==> src/rtl/alu_issue.sv <==
// rtl/alu_issue.sv - decode-and-issue stage feeding the alu through a 2-entry skid buffer
//
// Decodes LUI/AUIPC/ADD/ADDI into an (ALUOp, A, B, out_rd) entry and holds up
// to two entries (head + skid) so the ALU side can stall without losing work.
// Illegal encodings are consumed, pulse `illegal` and bump a saturating count.
//
// Ports:
//   clk, rst                  clock, asynchronous active-high reset
//   in_valid/in_ready         upstream handshake (in_ready registered)
//   in_instr, in_pc           instruction word and its PC
//   in_rs1, in_rs2            register operands already read upstream
//   out_valid/out_ready       ALU-side handshake
//   A, B, ALUOp, out_rd       head entry presented to the ALU
//   illegal, illegal_cnt      one-cycle illegal pulse, saturating illegal count
`timescale 1ns/1ps

module alu_issue (
    input  logic        clk,
    input  logic        rst,
    input  logic        in_valid,
    output logic        in_ready,
    input  logic [31:0] in_instr,
    input  logic [31:0] in_pc,
    input  logic [31:0] in_rs1,
    input  logic [31:0] in_rs2,
    output logic        out_valid,
    input  logic        out_ready,
    output logic [31:0] A,
    output logic [31:0] B,
    output logic [4:0]  ALUOp,
    output logic [4:0]  out_rd,
    output logic        illegal,
    output logic [7:0]  illegal_cnt
);

    localparam logic [4:0] OP_NOP   = 5'b00000;
    localparam logic [4:0] OP_LUI   = 5'b00001;
    localparam logic [4:0] OP_AUIPC = 5'b00010;
    localparam logic [4:0] OP_ADD   = 5'b00011;

    typedef enum logic [1:0] {
        ST_EMPTY = 2'd0,
        ST_ONE   = 2'd1,
        ST_TWO   = 2'd2
    } state_t;

    state_t state, next_state;

    logic        dec_legal;
    logic [4:0]  dec_op;
    logic [31:0] dec_a;
    logic [31:0] dec_b;
    logic [31:0] imm_u;
    logic [31:0] imm_i;

    logic        accept;
    logic        legal_acc;
    logic        illegal_acc;
    logic        issue;
    logic        load_head_new;
    logic        load_head_skid;
    logic        load_skid;

    logic [31:0] skid_a;
    logic [31:0] skid_b;
    logic [4:0]  skid_op;
    logic [4:0]  skid_rd;

    assign imm_u = {in_instr[31:12], 12'h000};
    assign imm_i = {{20{in_instr[31]}}, in_instr[31:20]};

    always_comb begin
        dec_legal = 1'b0;
        dec_op    = OP_NOP;
        dec_a     = 32'h0;
        dec_b     = 32'h0;
        case (in_instr[6:0])
            7'b0110111: begin
                dec_legal = 1'b1;
                dec_op    = OP_LUI;
                dec_b     = imm_u;
            end
            7'b0010111: begin
                dec_legal = 1'b1;
                dec_op    = OP_AUIPC;
                dec_a     = in_pc;
                dec_b     = imm_u;
            end
            7'b0110011: begin
                if (in_instr[14:12] == 3'b000 && in_instr[31:25] == 7'b0000000) begin
                    dec_legal = 1'b1;
                    dec_op    = OP_ADD;
                    dec_a     = in_rs1;
                    dec_b     = in_rs2;
                end
            end
            7'b0010011: begin
                if (in_instr[14:12] == 3'b000) begin
                    dec_legal = 1'b1;
                    dec_op    = OP_ADD;
                    dec_a     = in_rs1;
                    dec_b     = imm_i;
                end
            end
            default: ;
        endcase
    end

    assign out_valid   = (state != ST_EMPTY);
    assign accept      = in_valid && in_ready;
    assign legal_acc   = accept && dec_legal;
    assign illegal_acc = accept && !dec_legal;
    assign issue       = out_valid && out_ready;

    always_ff @(posedge clk or posedge rst) begin
        if (rst) begin
            state <= ST_EMPTY;
        end else begin
            state <= next_state;
        end
    end

    // Occupancy only reacts to legal accepts and issues; illegal accepts
    // are invisible here. in_ready is 0 in TWO, so no accept arrives there.
    always_comb begin
        next_state     = state;
        load_head_new  = 1'b0;
        load_head_skid = 1'b0;
        load_skid      = 1'b0;
        case (state)
            ST_EMPTY: begin
                if (legal_acc) begin
                    next_state    = ST_ONE;
                    load_head_new = 1'b1;
                end
            end
            ST_ONE: begin
                if (legal_acc && issue) begin
                    load_head_new = 1'b1;
                end else if (legal_acc) begin
                    next_state = ST_TWO;
                    load_skid  = 1'b1;
                end else if (issue) begin
                    next_state = ST_EMPTY;
                end
            end
            ST_TWO: begin
                if (issue) begin
                    next_state     = ST_ONE;
                    load_head_skid = 1'b1;
                end
            end
            default: next_state = ST_EMPTY;
        endcase
    end

    // Head and skid registers. The head is left untouched when it empties so
    // the outputs keep showing the last issued entry.
    always_ff @(posedge clk or posedge rst) begin
        if (rst) begin
            A       <= 32'h0;
            B       <= 32'h0;
            ALUOp   <= OP_NOP;
            out_rd  <= 5'd0;
            skid_a  <= 32'h0;
            skid_b  <= 32'h0;
            skid_op <= OP_NOP;
            skid_rd <= 5'd0;
        end else begin
            if (load_head_new) begin
                A      <= dec_a;
                B      <= dec_b;
                ALUOp  <= dec_op;
                out_rd <= in_instr[11:7];
            end else if (load_head_skid) begin
                A      <= skid_a;
                B      <= skid_b;
                ALUOp  <= skid_op;
                out_rd <= skid_rd;
            end
            if (load_skid) begin
                skid_a  <= dec_a;
                skid_b  <= dec_b;
                skid_op <= dec_op;
                skid_rd <= in_instr[11:7];
            end
        end
    end

    always_ff @(posedge clk or posedge rst) begin
        if (rst) begin
            in_ready    <= 1'b1;
            illegal     <= 1'b0;
            illegal_cnt <= 8'd0;
        end else begin
            in_ready <= (next_state != ST_TWO);
            illegal  <= illegal_acc;
            if (illegal_acc && illegal_cnt != 8'hFF) begin
                illegal_cnt <= illegal_cnt + 8'd1;
            end
        end
    end

endmodule
==> config.mk <==
export PLATFORM = ihp-sg13g2
export DESIGN_NAME = alu_issue
export DESIGN_NICKNAME = d
export VERILOG_FILES = /design/src/rtl/alu_issue.sv
export SDC_FILE = /design/constraint.sdc
export NUM_CORES = 1
export LEC_CHECK = 0
export ABC_AREA = 1
export BUFFER_PORTS_ARGS = -buffer_cell sg13g2_buf_2
export CAP_MARGIN = 40
export CORE_UTILIZATION = 40
export CTS_CLUSTER_DIAMETER = 40
export DETAILED_ROUTE_END_ITERATION = 12
export PLACE_DENSITY = 0.71
export SYNTH_ARGS = -nofsm -noshare
export SYNTH_HDL_FRONTEND = slang
export SYNTH_SLANG_ARGS = --single-unit
==> constraint.sdc <==
create_clock -name clk -period 4.7 [get_ports clk]
set_input_delay 0.94 -clock clk [delete_from_list [all_inputs] [get_ports clk]]
set_output_delay 0.94 -clock clk [all_outputs]
set_load 0.01 [all_outputs]
==> impl_metrics.tcl, run 1 <==
set metrics [dict create \
    dp_hpwl_um 26540 \
    period_share_pct 53.65 \
    first_global_vias 7590 \
    grt-ovfl-total 0 \
    netlist_area_um2 14770 \
    cp_num_cells 14 \
    max_clock_freq_ghz 0.3966 \
    clk_path_buf_depth 3 \
    wl_metal3_um 13890 \
    vias_per_cell 5.528 \
    worstReg2RegStart "state[0]$_DFF_PP0_" \
    critical_path.top_delay_family "simple AND/OR/NAND/NOR gates" \
    slew_headroom_pct 83.49 \
    final_layout_size_suffix_gt1_share_pct 20.23 \
    grt_max_degree 17 \
    cts_tree "built" \
    drv_slew 0 \
    port_buffers 213 \
    dp.cells 1270 \
    regArea_um2 7544 \
    path_cells "buf_2 -> inv_1 -> nand3_1 -> nor2_2 -> nand3_1 -> nand3_1 -> nand3_1 -> buf_1 -> buf_1 -> buf_1 -> buf_1 -> buf_1 -> nor2_1 -> a21oi_1" \
    drv_cap 0 \
    cts_resized 0 \
    grt_use_total_pct 8.486 \
    fin_crit_ns 2.522 \
    clk_latency_ns 0.37 \
    vias 7325 \
    dieArea_um2 51600 \
    ant_nets 0 \
    cp_data_required_time_ns 4.94 \
    r2r_end "skid_b[18]$_DFFE_PP0P_" \
    cts_setup_buffers 0 \
    ys_seq_area_share_pct 51.07 \
    finalSetupViolCount 0 \
    dr.pass1.iters 4 \
    stdcell_count 1325 \
    ys.warnings.count 1 \
    finalHoldViolCount 0 \
    drc_errors 0 \
    cts.sinks 154 \
    drt_iter0_drc 382 \
    tap-cell-count 0 \
    path_clk_slew_ns 0.03 \
    slowest_delay_ns 0.26 \
    worst_slew_pin_slew_ns 0.4139 \
    root_buffer "buf_8" \
    avgSynthCellArea_um2 14.58 \
    critPathKind "input port to flip-flop" \
    totalWireLength_um 33250 \
    multi_input_area_um2 5969 \
    power_density_nw_per_um2 188.0 \
    fillers 2170 \
    top_layer "Metal4" \
    coreArea_um2 36200 \
    initial_utilization_pct 40.81 \
    hold_path_depth 2 \
    critical_path_buf_inv_count 7 \
    wl_metal2_um 18680 \
    setup_tns_ns 0 \
    htree_num_levels 5 \
    insertedDiodeCount 0 \
    nNetsFinal 1453 \
    die_h_um 227.2 \
    rsz0062_at_grt "no" \
    finClkSkew_ns 0.007615 \
    irDropWorstVdd_mv 4.444 \
    regToRegSetupSlack_ns 2.99 \
    min_to "skid_rd[4]$_DFFE_PP0P_" \
    synth_cell_types 21 \
    gp_congestion 0.5332 \
    cts_made_buffers 49 \
    syn-instance-count 1013 \
    failed_checks "max-fanout violations" \
    r2r_cells 10 \
    crit_top_cell "buf_1" \
    critPathCaptureType "flip-flop" \
    drv_fanout 1 \
    crit_arrival_ns 2.76 \
    p_leak_nw 1226 \
    rows 50 \
    wl_per_cell_um 25.10 \
    antenna_found_initial 0 \
    crit_slowest_cell "nand3_1" \
    dr_wl_metal4_um 676 \
    crit_path_start_kind "input port" \
    holdCritPathClass "flip-flop to flip-flop" \
    grt_pass1_wl_um 51000 \
    min_from "skid_rd[4]$_DFFE_PP0P_" \
    boundaryPins 217 \
    cp_max_fo 8 \
    ys_ff_latch 154 \
    status "finished, violations left" \
    holdBufCountCts 0 \
    die_x_um 227.2 \
    syn2layout_area_growth_pct 23.01 \
]
## cell type report
| class | instances | share of cell area (%) |
|---|---|---|
| tie | 3 | 0.1198 |
| timing repair buffer | 321 | 14.95 |
| inverter | 70 | 2.097 |
| clock inverter | 6 | 0.1797 |
| sequential | 154 | 41.52 |
| multi-input combinational | 722 | 32.85 |
| clock buffer | 49 | 8.278 |
## how the worst max path moves through the flow
| stage | from | to | slack [ns] |
|---|---|---|---|
| 3_3_place_gp | in_instr[3] | skid_b[15]$_DFFE_PP0P_ | 1.97 |
| 5_1_grt | in_instr[3] | skid_b[15]$_DFFE_PP0P_ | 1.91 |
| 4_1_cts | in_instr[3] | skid_b[17]$_DFFE_PP0P_ | 2.20 |
| 3_5_place_dp | in_instr[3] | skid_b[18]$_DFFE_PP0P_ | 1.82 |
| 6_report | in_instr[3] | skid_b[18]$_DFFE_PP0P_ | 2.18 |
| 2_1_floorplan | rst | ALUOp[0]$_DFFE_PP0P_ | 0.93 |
## flip-flops by register name, summed over array words and instances (netlist names)
signal       flops
A               32
ALUOp            2
B               32
illegal          1
illegal_cnt      8
in_ready         1
out_rd           5
skid_a          32
skid_b          32
skid_op          2
skid_rd          5
state            2
## worst reg2reg max path, stage delays in order, from the launching register on
cell	delay, ns
dfrbpq_1	0.19
inv_1	0.05
nor3_1	0.16
nand3_1	0.28
buf_1	0.19
buf_1	0.15
buf_1	0.13
buf_1	0.15
buf_1	0.16
nor2_1	0.08
a21oi_1	0.05
## per-layer routing
metal / GRT usage, % / vias up
Metal3: 12.82 / 112
Metal4: 0.07628 / 0
Metal2: 22.00 / 3259
Metal1: - / 3954
Metal5: 0 / -
## kinds of logic (layout without fill, tap and decap cells)
kind of cell	count (synthesis)	in the layout	share of synthesized area [%]
other	1	3	0.04913
flip-flops	154	154	51.07
buffers and inverters	136	446	8.463
XOR/XNOR	7	7	0.6879
AO/OA/AOI/OAI	142	142	8.770
AND/OR/NAND/NOR	573	573	30.95
## cell usage in the layout, fill, tap and decap left out, types with 51 or more instances in the layout
master      n
a21oi_1    89
buf_1     108
buf_2     213
dfrbpq_1  154
inv_1      76
nand2_1   192
nand3_1    99
nor2_1    162
nor2b_1   110
o21ai_1    51
## report_power, final
part,switching (W),internal [W],total [W]
clock network,0.000446,0.00101,0.00146
registers,0.0000187,0.00179,0.00181
logic,0.0000728,0.0000770,0.000150
total,0.000537,0.00288,0.00342
## cells in the mapped netlist (all sizes together)
master  number  share of area [%]
o21ai       51                3.1
dfrbpq     154                 51
tielo        1              0.049
nor2b      110                6.8
nor2       163                8.0
nand2      196                9.7
nor3         4               0.29
a21oi       89                5.5
xnor2        5               0.49
xor2         2               0.20
inv         70                2.6
nand2b       1              0.061
nand3       99                6.1
a21o         2               0.17
buf         66                5.9
## stage by stage
stage	area [µm²]	utilization (%)	total power, W	setup slack, ns	hold WS [ns]
CTS	18170	50.20	0.003432	2.205	0.2890
finish	18170	50.20	0.003415	2.178	0.2851
global placement	16630	45.95	0.001966	1.972	0.2769
floorplan	14790	-	0.001899	0.9293	0.2677
detailed placement	16630	45.95	0.001971	1.818	0.2810
global route	18170	50.20	0.003511	1.906	0.2991
Power figures use the tool's default switching activity.
==> run 2: changes to the inputs <==
- ABC_AREA: 1 -> 0
- clock period: 4.7 -> 2.5 ns (I/O delays scaled with it)
==> run 2 against run 1 <==
Effect of this change: the run still ends with max-fanout violations unresolved; critical path depth decreased by 6; area after synthesis up 3.4%; non-clock buffer count rose by 45; wire length increased by 18%; worst setup slack got worse by 1.6 ns; clock skew is 0.0015 ns lower; combinational power increased to 4.3 times the previous value; sequential share of layout area down 1.1 points; critical endpoint is now skid_a[26]$_DFFE_PP0P_; largest cell class unchanged.
==> impl_metrics.tcl, run 2 <==
set metrics [dict create \
    antenna_found_initial 0 \
    failed_checks "max-fanout violations" \
    power_density_nw_per_um2 381.3 \
    finClkSkew_ns 0.006120 \
    r2r_cells 7 \
    avgSynthCellArea_um2 17.17 \
    synthTopCellsByArea "dfrbpq_1 49%, a21oi_1 11%, a221oi_1 7.4%" \
    grt_max_degree 17 \
    ys.flop_type "dfrbpq_1" \
    htree_num_levels 5 \
    slew_headroom_pct 81.82 \
    crit_end "skid_a[26]$_DFFE_PP0P_" \
    irDropWorstVdd_mv 6.650 \
    holdCritPathClass "flip-flop to flip-flop" \
    dp.cells 1152 \
    status "finished, violations left" \
    grt-ovfl-total 0 \
    tap-cell-count 0 \
    nNetsFinal 1335 \
    drv_fanout 1 \
    insertedDiodeCount 0 \
    ys_seq_area_share_pct 49.42 \
    critPathCaptureType "flip-flop" \
    synth_area_leader_cell "dfrbpq_1" \
    root_buffer "buf_8" \
    rsz0062_at_grt "no" \
    die_x_um 230.4 \
    worst_slew_pin_slew_ns 0.4559 \
    crit_path_start_kind "input port" \
    worstReg2RegStart "in_ready$_DFF_PP1_" \
    r2r_end "skid_b[1]$_DFFE_PP0P_" \
    initial_utilization_pct 40.64 \
    clk_path_buf_depth 3 \
    cp_max_fo 8 \
    fin_crit_ns 1.879 \
    holdBufCountCts 0 \
    cts.sinks 154 \
    synth_cell_types 37 \
    crit_slowest_cell "or4_1" \
    grt_use_total_pct 9.607 \
    vias 8074 \
    cp-startpoint "in_instr[2]" \
    yosysMostFrequentCell "a21oi_1" \
    layout_commonest_cell "buf_2" \
    yosysTopAreaCellShare_pct 49.42 \
    setup_tns_ns 0 \
    final_layout_size_suffix_gt1_share_pct 23.03 \
    coreArea_um2 37570 \
    first_global_vias 8224 \
    ys_top_cells_by_count "190 x a21oi_1, 154 x dfrbpq_1, 78 x a221oi_1" \
    cts_tree "built" \
    path_cells "buf_2 -> or4_1 -> or4_1 -> a21oi_2 -> and2_1 -> buf_1 -> buf_1 -> a221oi_1" \
    syn2layout_area_growth_pct 22.26 \
    max_clock_freq_ghz 0.5321 \
    finalSetupViolCount 0 \
    crit_arrival_ns 2.10 \
    critPathKind "input port to flip-flop" \
    finalHoldWorstSlack_ns 0.2828 \
    cts_made_buffers 49 \
    dieArea_um2 53070 \
    cts_setup_buffers 0 \
    drc_errors 0 \
    p_leak_nw 1294 \
    ys.warnings.count 1 \
    regToRegSetupSlack_ns 0.71 \
    dp_hpwl_um 30900 \
    cp_data_required_time_ns 2.72 \
    syn-instance-count 889 \
    vias_per_cell 6.689 \
    path_clk_slew_ns 0.02 \
    stdcell_count 1207 \
    gp_congestion 0.5361 \
    ant_nets 0 \
    finalHoldViolCount 0 \
    cts_resized 0 \
    period_share_pct 75.18 \
    wl_per_cell_um 32.43 \
    totalWireLength_um 39150 \
    rows 51 \
    boundaryPins 217 \
    die_h_um 230.4 \
    port_buffers 213 \
    grt_pass1_wl_um 58730 \
    netlist_area_um2 15270 \
    clk_latency_ns 0.37 \
    drt_iter0_drc 533 \
    ys_ff_latch 154 \
    drv_cap 0 \
    final_cell_mix "219 x buf_2, 190 x a21oi_1, 154 x dfrbpq_1" \
    dr.pass1.iters 5 \
    slowest_delay_ns 0.28 \
    fillers 2201 \
    fin_util_pct 49.68 \
    drv_slew 0 \
]
[run 2: cell count changes after synthesis, moves of 77 or more]
| cell | before | now |
|---|---|---|
| nand3_1 | 99 | 9 |
| nand2_1 | 192 | 42 |
| a221oi_1 | 0 | 78 |
| a21oi_1 | 89 | 190 |
| nor2_1 | 162 | 11 |
| nor2b_1 | 110 | 33 |
[run 2: worst min path at each step]
stage / to / start / cells past startpoint / slack, ns
2_1_floorplan: skid_b[0]$_DFFE_PP0P_ / skid_b[0]$_DFFE_PP0P_ / 2 / 0.26
3_3_place_gp: skid_b[2]$_DFFE_PP0P_ / skid_b[2]$_DFFE_PP0P_ / 2 / 0.27
3_5_place_dp: skid_b[12]$_DFFE_PP0P_ / skid_b[12]$_DFFE_PP0P_ / 2 / 0.28
4_1_cts: state[1]$_DFF_PP0_ / out_ready / 2 / 0.25
5_1_grt: in_ready$_DFF_PP1_ / out_ready / 2 / 0.25
6_report: illegal_cnt[5]$_DFFE_PP0P_ / illegal_cnt[5]$_DFFE_PP0P_ / 1 / 0.28
[run 2: cell type report]
type	count	area, µm²	area share, %
Sequential cell	154	7544	40.42
Timing Repair Buffer	366	3061	16.40
Clock buffer	49	1504	8.059
Tie cell	3	21.77	0.1167
Multi-Input combinational cell	616	6428	34.44
Inverter	13	72.58	0.3888
Clock inverter	6	32.66	0.1750
[run 2: per-stage QoR]
step | power (W) | setup slack, ns | cell area, µm²
after floorplan | 0.004039 | 0.4545 | 15280
after global placement | 0.004364 | 0.3370 | 17130
after detailed placement | 0.004378 | 0.2551 | 17130
after CTS | 0.007150 | 0.6556 | 18660
after global routing | 0.007344 | 0.5414 | 18660
final | 0.007118 | 0.6206 | 18660
[run 2: routing by layer]
layer | vias to the layer above | global-route usage [%] | wire length (µm)
Metal3 | 255 | 15.15 | 17100
Metal1 | 4028 | - | -
Metal2 | 3789 | 24.00 | 20470
Metal4 | 2 | 0.1569 | 1548
Metal5 | - | 0 | 29
[run 2: where the power goes]
part	switching (W)	total, W	internal (W)
clock network	0.000868	0.00277	0.00190
logic	0.000331	0.000648	0.000317
registers	0.0000921	0.00370	0.00361
total	0.00129	0.00712	0.00583
[run 2: kinds of logic (layout without fill, tap and decap cells)]
kind of cell           Yosys count  in the layout  synth area share (%)
AO/OA/AOI/OAI                  396            396                 27.80
XOR/XNOR                         6              6                0.5705
buffers and inverters          118            434                 8.427
flip-flops                     154            154                 49.42
multiplexers                    19             19                 2.258
other                            1              3               0.04755
AND/OR/NAND/NOR                195            195                 11.47
[run 2: worst max-delay path: cells and delay by family]
| family | cells | cell delay, ns |
|---|---|---|
| AO/OA/AOI/OAI | 2 | 0.34 |
| AND/OR/NAND/NOR | 3 | 0.75 |
| buffers and inverters | 3 | 0.51 |
==> run 3: changes to the inputs <==
- clock period: 2.5 -> 1.8 ns (I/O delays scaled with it)
==> run 3 against run 2 <==
Effect of this change: sequential power grew 39%; clock skew rose by 0.011 ns; global-route usage is 0.28 points higher; the run still ends with max-fanout violations unresolved; wire length rose by 2.4%; register-to-register slack got worse by 0.46 ns; first-iteration DRC count up 8.8%; non-clock buffer count rose by 27; cell count grew 2.2%; count of clock-buffer cells in the layout stayed put; critical path depth is 1 lower; largest cell class unchanged; worst setup slack worse by 0.37 ns.
==> impl_metrics.tcl, run 3 (same netlist as run 2, synthesis figures left out) <==
set metrics [dict create \
    die_x_um 230.4 \
    drv_fanout 1 \
    holdBufCountCts 0 \
    power_density_nw_per_um2 518.2 \
    failed_checks "max-fanout violations" \
    nNetsFinal 1362 \
    cts_setup_buffers 0 \
    grt_pass1_wl_um 60340 \
    r2r_cells 7 \
    final_cell_mix "238 x buf_2, 190 x a21oi_1, 154 x dfrbpq_1" \
    clk_path_buf_depth 3 \
    vias 8255 \
    period_share_pct 86.03 \
    cp_data_required_time_ns 2.03 \
    dieArea_um2 53070 \
    intPower_w 0.008100 \
    drc_errors 0 \
    p_clk_share_pct 38.9 \
    seqPwrFrac_pct 51.8 \
    totalWireLength_um 40090 \
    status "finished, violations left" \
    initial_utilization_pct 40.64 \
    finalSetupViolCount 0 \
    final_layout_size_suffix_gt1_share_pct 25.20 \
    grt_max_degree 17 \
    cp_max_fo 8 \
    drv_cap 0 \
    die_h_um 230.4 \
    power_frac_comb_pct 9.3 \
    crit_path_start_kind "flip-flop" \
    wl_per_cell_um 32.49 \
    worst_slew_pin_slew_ns 0.3422 \
    switching_share_pct 18.16 \
    holdCritPathClass "input port to flip-flop" \
    p_leak_nw 1280 \
    first_global_vias 8523 \
    slew_headroom_pct 86.35 \
    critPathKind "flip-flop to flip-flop" \
    rows 51 \
    irDropWorstVdd_mv 6.975 \
    ant_nets 0 \
    clk_latency_ns 0.38 \
    coreArea_um2 37570 \
    insertedDiodeCount 0 \
    drt_iter0_drc 580 \
    port_buffers 213 \
    gp_congestion 0.5331 \
    htree_num_levels 5 \
    crit_arrival_ns 1.78 \
    syn2layout_area_growth_pct 25.11 \
    dr.pass1.iters 7 \
    path_clk_slew_ns 0.03 \
    grt_use_total_pct 9.891 \
    cts_resized 0 \
    boundaryPins 217 \
    grt-ovfl-total 0 \
    stdcell_area_um2 19100 \
    rsz0062_at_grt "no" \
    switchingPower_w 0.001797 \
    cts.sinks 154 \
    fin_crit_ns 1.549 \
    hold_path_depth 2 \
    tap-cell-count 0 \
    root_buffer "buf_8" \
    cts_tree "built" \
    max_clock_freq_ghz 0.6458 \
    finalHoldViolCount 0 \
    critPathCaptureType "flip-flop" \
    layout_commonest_cell "buf_2" \
    antenna_found_initial 0 \
    drv_slew 0 \
    place_area_um2 17560 \
    setup_tns_ns 0 \
    finClkSkew_ns 0.01691 \
    dp_hpwl_um 31610 \
    vias_per_cell 6.690 \
    cts_made_buffers 49 \
]
-- run 3: per-layer routing --
metal / routed length (µm) / global-route usage, % / share of wire (%) / vias up
Metal4: 1416 / 0 / 3.5 / 2
Metal2: 21090 / 24.79 / 53 / 3878
Metal3: 17580 / 15.67 / 44 / 280
Metal5: 5 / 0 / 0.012 / -
Metal1: - / - / - / 4095
-- run 3: critical path, stage by stage, from the launching register on --
cell and delay, ns:
dfrbpq_1 0.19, nand2b_1 0.20, nor3_1 0.18, buf_1 0.21, buf_1 0.20, buf_1 0.21, a221oi_1 0.13, a21oi_1 0.10
-- run 3: final cells by class --
type	instances	area, µm²
Clock inverter	6	32.66
Clock buffer	49	1504
Fill cell	2148	18470
Timing Repair Buffer	393	3493
Tie cell	3	21.77
Inverter	13	76.20
Sequential cell	154	7544
Multi-Input combinational cell	616	6428
-- run 3: power groups by stage --
stage               sequential, W  clock (W)  combinational [W]
finish                    0.00513    0.00385           0.000921
global route              0.00515    0.00403            0.00101
CTS                       0.00513    0.00388           0.000927
detailed placement        0.00517          0           0.000921
global placement          0.00517          0           0.000907
floorplan                 0.00520          0           0.000404
-- run 3: worst paths after layout --
check                                      startpoint                endpoint  slack [ns]
worst max-delay path               in_ready$_DFF_PP1_       B[28]$_DFFE_PP0P_        0.25
worst min-delay path                        out_ready      in_ready$_DFF_PP1_        0.13
worst max register to register     in_ready$_DFF_PP1_       B[28]$_DFFE_PP0P_        0.25
worst min register to register  skid_b[3]$_DFFE_PP0P_   skid_b[3]$_DFFE_PP0P_        0.28
max in group asynchronous                         rst       A[13]$_DFFE_PP0P_        1.01
min in group asynchronous                         rst  skid_b[27]$_DFFE_PP0P_        0.24
-- run 3: through the flow --
| stage | cells | hold WS [ns] | worst slack [ns] | power, W | util, % |
|---|---|---|---|---|---|
| 2_1_floorplan | 891 | 0.2617 | 0.2272 | 0.005601 | - |
| 3_3_place_gp | 1179 | 0.2711 | 0.06158 | 0.006075 | 46.75 |
| 3_5_place_dp | 1179 | 0.2748 | 0.04718 | 0.006090 | 46.75 |
| 4_1_cts | 1234 | 0.1132 | 0.2448 | 0.009937 | 50.84 |
| 5_1_grt | 1234 | 0.09157 | 0.08803 | 0.01020 | 50.84 |
| 6_report | 1234 | 0.1309 | 0.2514 | 0.009898 | 50.84 |
